File: src/rtl/gray_cmd_feeder.sv
// gray_cmd_feeder
//   Command-issue stage in front of the Gray-coded 16-state control FSM.
//   {cmd, hold} entries are buffered in a DEPTH-entry FIFO. Each entry is
//   driven on cmd for (hold+1) consecutive cycles. IDLE_CMD is driven
//   whenever no entry is active. Back-to-back entries issue with no bubble.
//
// Ports
//   clk        : clock, rising edge
//   rst_n      : asynchronous active-low reset
//   in_valid   : write request
//   in_ready   : FIFO can accept ((level < DEPTH) && !flush)
//   in_cmd     : command to issue
//   in_hold    : extra hold cycles (0 = one cycle)
//   flush      : synchronous clear of FIFO and issue stage
//   cmd        : registered command to the FSM
//   cmd_valid  : registered, 1 while cmd carries a FIFO entry
//   level      : FIFO occupancy, not counting the entry being issued
//   issued_cnt : (GRAY_FEEDER_STATS_EN only) entries loaded into the issue
//                stage, wraps at 16 bits, cleared only by rst_n
//
// Build option: define GRAY_FEEDER_STATS_EN to add issued_cnt.
//
// state  | meaning
// S_IDLE | nothing on cmd, IDLE_CMD driven
// S_ISSUE| an entry is on cmd, r_cnt counts remaining extra cycles

module gray_cmd_feeder #(
  parameter int         DEPTH    = 4,
  parameter int         HOLD_W   = 4,
  parameter logic [3:0] IDLE_CMD = 4'b0000
) (
  input  logic                     clk,
  input  logic                     rst_n,
  input  logic                     in_valid,
  output logic                     in_ready,
  input  logic [3:0]               in_cmd,
  input  logic [HOLD_W-1:0]        in_hold,
  input  logic                     flush,
  output logic [3:0]               cmd,
  output logic                     cmd_valid,
`ifdef GRAY_FEEDER_STATS_EN
  output logic [15:0]              issued_cnt,
`endif
  output logic [$clog2(DEPTH):0]   level
);

  localparam int AW = $clog2(DEPTH);
  localparam int LW = AW + 1;

  typedef enum logic {S_IDLE, S_ISSUE} state_t;

  state_t            r_state;
  logic [HOLD_W-1:0] r_cnt;
  logic [AW-1:0]     r_wr_ptr;
  logic [AW-1:0]     r_rd_ptr;
  logic [LW-1:0]     r_level;
  logic [3:0]        r_cmd;
  logic              r_cmd_valid;
  logic [3:0]        r_mem_cmd  [DEPTH];
  logic [HOLD_W-1:0] r_mem_hold [DEPTH];

  logic w_push;
  logic w_pop;

  assign in_ready = (r_level < LW'(DEPTH)) && !flush;
  assign w_push   = in_valid && in_ready;
  // A new entry is loaded whenever the issue stage is free or finishing its
  // last cycle; flush overrides it.
  assign w_pop    = (r_level != '0) && ((r_state == S_IDLE) || (r_cnt == '0)) && !flush;

  assign cmd       = r_cmd;
  assign cmd_valid = r_cmd_valid;
  assign level     = r_level;

  // Storage needs no reset: only slots between the pointers are ever read.
  always_ff @(posedge clk) begin
    if (w_push) begin
      r_mem_cmd[r_wr_ptr]  <= in_cmd;
      r_mem_hold[r_wr_ptr] <= in_hold;
    end
  end

  always_ff @(posedge clk or negedge rst_n) begin
    if (!rst_n) begin
      r_state     <= S_IDLE;
      r_cnt       <= '0;
      r_wr_ptr    <= '0;
      r_rd_ptr    <= '0;
      r_level     <= '0;
      r_cmd       <= IDLE_CMD;
      r_cmd_valid <= 1'b0;
    end else if (flush) begin
      r_state     <= S_IDLE;
      r_cnt       <= '0;
      r_wr_ptr    <= '0;
      r_rd_ptr    <= '0;
      r_level     <= '0;
      r_cmd       <= IDLE_CMD;
      r_cmd_valid <= 1'b0;
    end else begin
      if (w_push) r_wr_ptr <= r_wr_ptr + 1'b1;
      if (w_pop)  r_rd_ptr <= r_rd_ptr + 1'b1;

      if (w_push && !w_pop)      r_level <= r_level + LW'(1);
      else if (!w_push && w_pop) r_level <= r_level - LW'(1);

      case (r_state)
        S_IDLE: begin
          if (w_pop) begin
            r_cmd       <= r_mem_cmd[r_rd_ptr];
            r_cnt       <= r_mem_hold[r_rd_ptr];
            r_cmd_valid <= 1'b1;
            r_state     <= S_ISSUE;
          end else begin
            r_cmd       <= IDLE_CMD;
            r_cmd_valid <= 1'b0;
          end
        end
        S_ISSUE: begin
          if (r_cnt != '0) begin
            r_cnt <= r_cnt - 1'b1;
          end else if (w_pop) begin
            r_cmd       <= r_mem_cmd[r_rd_ptr];
            r_cnt       <= r_mem_hold[r_rd_ptr];
            r_cmd_valid <= 1'b1;
          end else begin
            r_cmd       <= IDLE_CMD;
            r_cmd_valid <= 1'b0;
            r_state     <= S_IDLE;
          end
        end
        default: begin
          r_state     <= S_IDLE;
          r_cmd       <= IDLE_CMD;
          r_cmd_valid <= 1'b0;
        end
      endcase
    end
  end

`ifdef GRAY_FEEDER_STATS_EN
  logic [15:0] r_issued_cnt;

  // Flush intentionally leaves this count alone.
  always_ff @(posedge clk or negedge rst_n) begin
    if (!rst_n)     r_issued_cnt <= '0;
    else if (w_pop) r_issued_cnt <= r_issued_cnt + 16'd1;
  end

  assign issued_cnt = r_issued_cnt;
`endif

endmodule

File: config.mk
export PLATFORM = asap7
export DESIGN_NAME = gray_cmd_feeder
export DESIGN_NICKNAME = d
export VERILOG_FILES = /design/src/rtl/gray_cmd_feeder.sv
export SDC_FILE = /design/constraint.sdc
export NUM_CORES = 1
export LEC_CHECK = 0
export BUFFER_PORTS_ARGS = -buffer_cell BUFx2_ASAP7_75t_R
export CAP_MARGIN = 25
export CORE_MARGIN = 1
export CORE_UTILIZATION = 64
export CORNER = TC
export CTS_CLUSTER_SIZE = 8
export DETAILED_ROUTE_END_ITERATION = 10
export PLACE_DENSITY = 0.86
export SYNTH_ARGS = -nofsm -noshare
export SYNTH_HDL_FRONTEND = slang
export SYNTH_SLANG_ARGS = --single-unit
export TNS_END_PERCENT = 50
File: constraint.sdc
# times in ps, capacitances in fF
create_clock -name clk -period 650 [get_ports clk]
set_input_delay 65 -clock clk [delete_from_list [all_inputs] [get_ports clk]]
set_output_delay 65 -clock clk [all_outputs]
set_load 10 [all_outputs]
======== After elaboration in Yosys (flattened, before gate mapping) ========
Memories as Yosys holds them, arrays and structs flattened.
Index checks and enable logic that the tools add are counted.
word-level totals
  flip-flop bits (word level) ............. 17
  bits in writable memories ............... 32
  output and inout bits ................... 9
  word-level logic and storage cells ...... 57
  memories kept ........................... 2
memories
  name        depth  bits a word  rd ports  clocked after memory_dff  wr ports  RTL line  text
  r_mem_cmd   4      4            1         0                         1         59        logic [3:0] r_mem_cmd [DEPTH];
  r_mem_hold  4      4            1         0                         1         60        logic [HOLD_W-1:0] r_mem_hold [DEPTH];
cells by class
  $add $sub $neg .......................... 5
  magnitude comparators ................... 1
  equality and inequality tests ........... 1
  muxes and demuxes ....................... 24
  bitwise operators ....................... 1
  reduce and logical (&&, ||, !) cells .... 16
operators by type and width
  cell                                              count
  2-to-1 mux 4 bit                                  6
  one-hot mux 4 bit (2 select lines)                2
  2-to-1 mux 3 bit                                  3
  2-to-1 mux 2 bit                                  4
  2-to-1 mux 1 bit                                  7
  logical AND 1 bit                                 6
  nonzero test 3 bit                                2
  adder 2 x 1 -> 2 bit, second input constant       2
  logical NOT 4 bit                                 1
  one-hot mux 1 bit (2 select lines)                2
  nonzero test 2 bit                                2
  nonzero test 4 bit                                1
  subtractor 4 x 1 -> 4 bit, second input constant  1
  adder 3 x 1 -> 3 bit, second input constant       1
  logical NOT 1 bit                                 3
  < comparator 3 bit, second input constant         1
  != test 3 bit, second input constant              1
  subtractor 3 x 1 -> 3 bit, second input constant  1
  logical OR 1 bit                                  1
  inverter 1 bit                                    1

======== Longest topological paths before layout ========
Gate-level depths: netlist (run 1).
  depth in word-level cells ............... 8
  gate-level depth with buffers ........... 9

======== Worst setup path before layout (run 1) ========
Ideal clock, no wire load.
  path type ............................... register to register
  start point ............................. reg r_level[2] (netlist: level[2])
  end point ............................... reg r_level[2] (netlist: level[2])
  library setup time ...................... 18.8 ps
  data arrival time ....................... 290.0 ps
  path slack .............................. 341.2 ps
  cell stages (with the launch flop) ...... 10
  clock period less this slack ............ 308.8 ps
  path through ............................ DFFASRHQNx1 BUFx6f NAND3x1 OA211x2 BUFx3 OR2x2 FAx1 AND2x2 AO32x1 OA21x2
between the ends
  longest elaborated chain between the ends .. 7
  elaborated cells between the ends (all ways) .. 16
  classes of those cells .................. 2 x add/sub; 1 x order compare; 3 x mux; 10 x reduce/logical
ends and longest elaborated chain
  element                                                     RTL line  text
  from (decl)                                                 56        logic [LW-1:0] r_level;
  from (signal assigned)                                      104       if (w_push && !w_pop) r_level <= r_level + LW'(1);
  from (signal assigned)                                      105       else if (!w_push && w_pop) r_level <= r_level - LW'(1);
  branches (longest 7 deep; another with < comparator 3 bit)  -
Several ways; the timed one is not identified. The select of a mux whose other input is x is not followed.
A chain may end at the register's enable or synchronous reset.

======== Worst setup path after layout (run 1) ========
  start point ............................. reg r_rd_ptr[1]
  end point ............................... reg r_cnt[2]
between the ends
  longest elaborated chain between the ends .. 5
ends and longest elaborated chain
  element                               RTL line  text
  from (decl)                           55        logic [AW-1:0] r_rd_ptr;
  from (signal assigned)                102       if (w_pop) r_rd_ptr <= r_rd_ptr + 1'b1;
  memory read (4 x 4 bit) *             -
  2-to-1 mux 4 bit *                    109, 122
  2-to-1 mux 4 bit                      120       if (r_cnt != '0) begin
  one-hot mux 4 bit (2 select lines) *  107       case (r_state)
  2-to-1 mux 4 bit *                    92        end else if (flush) begin
  to (signal assigned)                  111       r_cnt <= r_mem_hold[r_rd_ptr];
  to (signal assigned)                  121       r_cnt <= r_cnt - 1'b1;
  to (signal assigned)                  124       r_cnt <= r_mem_hold[r_rd_ptr];
  to (decl)                             53        logic [HOLD_W-1:0] r_cnt;
Mark *: on every way between the ends. The rest lies on a longest branch, timed or not.

==> results of run 1 <==
worst max-delay path: cells and delay by family, from the launching register on:
family	cells	cell delay, ps
buf+inv	1	79
compound gates	3	87
flops	1	150
simple gates	1	22
worst max path at each step:
stage,from,slack (ps),to
2_1_floorplan,level[2],341,level[2]
3_3_place_gp,flush,280,level[2]
3_5_place_dp,flush,272,level[2]
4_1_cts,r_rd_ptr[1],293,r_cnt[2]
5_1_grt,r_rd_ptr[1],278,r_cnt[2]
6_report,r_rd_ptr[1],296,r_cnt[2]
sequential cells by signal, indices dropped and copies added, names as in the netlist:
name        flops
r_cnt           4
r_wr_ptr        2
cmd_valid       1
level           3
cmd             4
r_mem_hold     16
r_rd_ptr        2
r_mem_cmd      16
r_state         1
power groups by stage:
stage / clock network, µW / registers (µW) / logic, µW
global placement: 0 / 191 / 191
detailed placement: 0 / 192 / 193
finish: 55.2 / 188 / 194
CTS: 55.5 / 188 / 194
global route: 57.8 / 190 / 203
floorplan: 0 / 180 / 186
stage by stage:
| stage | instance area [µm²] | power, µW | std cells |
|---|---|---|---|
| 2_1_floorplan | 35.9 | 366 | 274 |
| 3_3_place_gp | 37.3 | 382 | 331 |
| 3_5_place_dp | 37.3 | 385 | 331 |
| 4_1_cts | 38.3 | 437 | 339 |
| 5_1_grt | 38.3 | 451 | 339 |
| 6_report | 38.3 | 437 | 339 |
cell type report:
type	count	area, µm²
Fill cell	286	15.2
Timing Repair Buffer	20	1.46
Inverter	23	1.06
Multi-Input combinational cell	168	16.7
Clock buffer	8	0.991
Tap cell	54	1.57
Sequential cell	49	15.8
Tie cell	17	0.744
per-layer routing:
layer / GRT usage, % / vias to the layer above
M1: - / 898
M2: 18.9 / 1241
M3: 17.0 / 135
M4: 2.28 / 19
M5: 2.29 / 0
M6: 0 / 0
M7: 0 / -
cells in the final DEF (no fill, tap or decap), drive strengths merged:
cell,count
NAND2,47
OA21,35
DFFHQN,32
BUF,28
INV,23
DFFASRHQN,17
TIEHI,17
OA211,13
AO21,11
OR3,11
OAI21,10
OR2,8
AND2,7
NOR2,5
AO32,5
AND4,3
OR4,3
AND3,3
AOI211,2
NAND3,1
OAI22,1
OR5,1
XNOR2,1
FA,1
kinds of logic after synthesis:
group / count (synthesis)
AO/OA/AOI/OAI: 77
XOR/XNOR: 1
adder cells (fa/ha/maj): 1
buffers and inverters: 40
flip-flops: 49
other: 1
AND/OR/NAND/NOR: 89
==> flow_summary.yaml, run 1 <==
global_route:
  grt.overflow.total: 0
  grt_max_degree: 28
  grt_pass1_vias: 2260
  gr-usage-all-layers_pct: 8.34
  grt_first_pass_wirelength_um: 966
die:
  die_height_um: 9.42
  rows: 27
  pin_count: 21
  die_area_um2: 88.7
  initial_utilization_pct: 65.8
  core_um2: 53.5
  dieWidth_um: 9.42
drt:
  wl_per_cell_um: 1.64
  postRouteAntennaNets: 0
  wl_um: 557
  dr.pass1.iters: 3
  routed_via_density: 6.76
  dr.max_layer_used: "M5"
  drc: 0
  via_count: 2293
  wl_m2_um: 213
  initialDrtViolationCount: 41
  m3_length_um: 272
  wl_m4_um: 53
cells_and_area:
  finalNetCount: 297
  n_antenna_cell: 0
  area_growth_pct: 8.69
  fin_util_pct: 71.5
  layout-drive-gt1-share_pct: 33.0
logic_synthesis:
  synth-simple-area-share_pct: 22.8
  syn_inst: 258
  yosysWarnings: 1
  synth_top_area_share_pct: 26.5
  ys_ff_latch: 49
  synthAdderAreaFrac_pct: 0.579
  synth_area_per_cell_um2: 0.137
  yosysMostFrequentCell: "NAND2x1"
  synth_compound_area_share_pct: 23.5
  synth.area.top_cells: "DFFHQNx1 26%, DFFASRHQNx1 18%, NAND2x1 11%"
  synth_xor_xnor_area_share_pct: 0.455
  synth.top_cells.by_count: "46 x NAND2x1, 35 x OA21x2, 32 x DFFHQNx1"
  synth_top_area_cell: "DFFHQNx1"
  ys_types: 29
  synth.yosys.seq_area_share_pct: 44.8
  synth_comb_area_leader: "compound AO/OA/AOI/OAI gates"
  ys_async_sr_fraction_pct: 34.7
  synth_ff_type: "DFFHQNx1"
  netlist_area_um2: 35.2
pwr:
  p_sw_uw: 163
  p_leak_uw: 0.0283
  power_frac_comb_pct: 44.4
  power-per-cell-area_nw_per_um2: 11400
  max-vdd-ir-drop_mv: 2.47
  clkPwrFrac_pct: 12.6
  p_sw_share_pct: 37.4
  seqPwrFrac_pct: 43.0
  internal_power_uw: 274
clocking:
  cts-root-buf: "BUFx2"
  cts_setup_buffers: 0
  clk_latency_ps: 57
  cts_hold_buffers: 0
  cts_resized: 0
  cts_buffer_depth: 2
  htreeDepth: 2
  cts_buffers: 5
  clock-sinks: 49
  cts.clk_slew.worst_paths_ps: 45
  cts_tree: "built"
min_path:
  hold_path_class: "input port to async pin"
sta:
  min_period_ps: 354
  period_share_pct: 54.4
  rsz0062_at_grt: "no"
  fin_ws_ps: 296
  slew_viol_final: 0
  hold_ws_ps: 6.63
  finalClockSkew_ps: 6.10
  setup_violations: 0
  fin_tns_setup_ps: 0
  max-slew-margin-rel_pct: 37.6
  hold_viol_final: 0
  worst_slew_pin_slew_ps: 200
  clock.fmax_mhz: 2830
placed_design:
  io_buffers: 20
  place_congestion: 0.555
  pre_cts_slack_ps: 272
  dp_hpwl_um: 396
critical_path:
  criticalPathCategory: "flop to flop"
  crit_arrival_ps: 395
  required_ps: 691
  slowest_stage: "DFFASRHQNx1"
  cp-start-kind: "flop"
  r2r.worst_path.cells: 5
  crit_fanout: 27
  end_kind: "flop"
  r2r_end: "r_cnt[2]"
  reg2reg_setup_slack_ps: 296
  r2r-start: "r_rd_ptr[1]"
  cp_slowest_stage_delay_ps: 150
  cp_cell_sequence: "INVx1 -> AO21x1 -> OR2x2 -> OA211x2 -> AOI211x1"
job:
  maxCapViolations: 0
outcome:
  status: "finished clean"
Power figures use the tool's default switching activity.
==> run 2, diff against run 1 <==
--- a/config.mk
+++ b/config.mk
@@ -8,11 +8,11 @@
 export BUFFER_PORTS_ARGS = -buffer_cell BUFx2_ASAP7_75t_R
 export CAP_MARGIN = 25
 export CORE_MARGIN = 1
-export CORE_UTILIZATION = 64
+export CORE_UTILIZATION = 54
 export CORNER = TC
 export CTS_CLUSTER_SIZE = 8
 export DETAILED_ROUTE_END_ITERATION = 10
-export PLACE_DENSITY = 0.86
+export PLACE_DENSITY = 0.78
 export SYNTH_ARGS = -nofsm -noshare
 export SYNTH_HDL_FRONTEND = slang
 export SYNTH_SLANG_ARGS = --single-unit
==> constraint.sdc (replaced) <==
# times in ps, capacitances in fF
create_clock -name clk -period 315 [get_ports clk]
set_input_delay 31.5 -clock clk [delete_from_list [all_inputs] [get_ports clk]]
set_output_delay 31.5 -clock clk [all_outputs]
set_load 10 [all_outputs]
==> run 2 against run 1 <==
- first-iteration DRC count fell by 17%
- via count rose by 2.4%
- hold slack got worse by 5.0 ps
- clock skew rose by 1.6 ps
- non-clock buffer count rose by 23
- die area rose by 14%
- sequential share of layout area fell by 1.7 points
- sequential cell count did not move
- worst setup slack got worse by 270 ps
- critical endpoint is now level[2]
- largest cell class unchanged
- highest routed layer unchanged
==> flow_summary.yaml, run 2 (synthesis results as in run 1) <==
outcome:
  status: "finished clean"
sta:
  min_period_ps: 291
  slew_viol_final: 0
  worst_slew_pin_slew_ps: 87.1
  rsz0062_at_grt: "no"
  hold_viol_final: 0
  fin_tns_setup_ps: 0
  finalClockSkew_ps: 7.72
  period_share_pct: 92.3
  clock.fmax_mhz: 3440
  setup_violations: 0
  max-slew-margin-rel_pct: 72.8
  fin_ws_ps: 24.3
placed_design:
  place_congestion: 0.560
  io_buffers: 20
  dp_hpwl_um: 412
  pre_cts_slack_ps: 28.4
global_route:
  grt.overflow.total: 0
  gr-usage-all-layers_pct: 7.60
  grt_pass1_vias: 2195
  grt_max_degree: 22
  grt_first_pass_wirelength_um: 983
drt:
  dr.pass1.iters: 3
  wl_um: 590
  drc: 0
  initialDrtViolationCount: 34
  wl_per_cell_um: 1.61
  postRouteAntennaNets: 0
  via_count: 2348
  routed_via_density: 6.42
die:
  core_um2: 63.0
  rows: 29
  die_height_um: 10.1
  initial_utilization_pct: 55.9
  dieWidth_um: 10.1
  pin_count: 21
  die_area_um2: 102
clocking:
  clock-sinks: 49
  htreeDepth: 2
  cts_buffers: 5
  clk_latency_ps: 59
  cts_buffer_depth: 2
  cts_tree: "built"
  cts-root-buf: "BUFx2"
  cts.clk_slew.worst_paths_ps: 49
critical_path:
  r2r_end: "level[2]"
  criticalPathCategory: "flop to flop"
  r2r.worst_path.cells: 7
  r2r-start: "level[2]"
  end_kind: "flop"
  reg2reg_setup_slack_ps: 24
  cp_slowest_stage_delay_ps: 87
  required_ps: 365
  cp-start-kind: "flop"
  critPathTopFamily: "compound AO/OA/AOI/OAI gates"
  slowest_stage: "DFFASRHQNx1"
  crit_fanout: 3
  path_buf_inv: 0
  crit_arrival_ps: 341
  cp_cell_sequence: "NAND3x1 -> OA211x2 -> OR2x2 -> FAx1 -> AND2x2 -> AO32x1 -> OA21x2"
pwr:
  p_sw_share_pct: 38.6
  internal_power_uw: 542
  seqPwrFrac_pct: 42.0
  power_frac_comb_pct: 48.8
  p_leak_uw: 0.0305
  power-per-cell-area_nw_per_um2: 22100
  clkPwrFrac_pct: 9.2
  max-vdd-ir-drop_mv: 4.17
  p_sw_uw: 341
cells_and_area:
  fill_cells: 352
  final_cell_mix: "46 x NAND2x1, 37 x BUFx2, 35 x OA21x2"
  final_common_cell: "NAND2x1"
  multi_input_area_um2: 16.7
  layout-drive-gt1-share_pct: 38.0
  area_growth_pct: 13.4
  reg.largest.list: "r_mem_cmd: 16 flops, r_mem_hold: 16 flops"
  seqCellArea_um2: 15.8
  finalNetCount: 320
  n_antenna_cell: 0
min_path:
  hold_path_class: "input port to async pin"
job:
  maxCapViolations: 0
## run 2: final cells by class
cell class / count / area share (%)
repair buffers: 43 / 8.54
inverters: 23 / 2.66
clock inverters: 3 / 0.547
flip-flops and latches: 49 / 39.5
clock buffers: 5 / 0.912
multi-input cells: 168 / 41.8
tie cells: 17 / 1.86
well taps: 58 / 4.23
## run 2: tightest hold or removal path: stages
cell	delay, ps
BUFx2	13
BUFx2	16
BUFx2	42
## run 2: power by group through the flow
stage | Sequential (µW) | Combinational, µW | Clock, µW
after floorplan | 371 | 384 | 0
after global placement | 379 | 425 | 0
after detailed placement | 379 | 428 | 0
after CTS | 371 | 432 | 82.2
after global routing | 376 | 450 | 86.4
final | 371 | 431 | 81.2
## run 2: through the flow
stage / utilization, % / hold slack [ps] / power [µW] / cells / cell area, µm²
2_1_floorplan: - / 10.3 / 755 / 274 / 35.9
3_3_place_gp: 61.1 / 44.1 / 803 / 346 / 38.5
3_5_place_dp: 61.1 / 44.5 / 807 / 346 / 38.5
4_1_cts: 63.4 / 4.41 / 885 / 366 / 40.0
5_1_grt: 63.4 / 3.05 / 913 / 366 / 40.0
6_report: 63.4 / 1.61 / 883 / 366 / 40.0
## run 2: worst max path at each step
stage	startpoint	end	cells after the start
floorplan	level[2]	level[2]	9
global placement	level[2]	level[2]	7
detailed placement	level[2]	level[2]	7
CTS	level[2]	level[2]	7
global route	level[2]	level[2]	7
finish	level[2]	level[2]	7
## run 2: routing by layer
layer  routed length (µm)  vias to the layer above  GRT usage (%)
M1                      -                      944              -
M2                    236                     1278           17.4
M3                    285                      111           15.4
M4                     54                       15           2.35
M5                     13                        0           1.82
M6                      0                        0              0
M7                      0                        -              0
## run 2: timing repair
action | CTS | global route
endpoints found under the hold margin | 51 | 0
setup buffers | 0 | 0
resized for setup | 0 | 0
hold buffers | 12 | 0
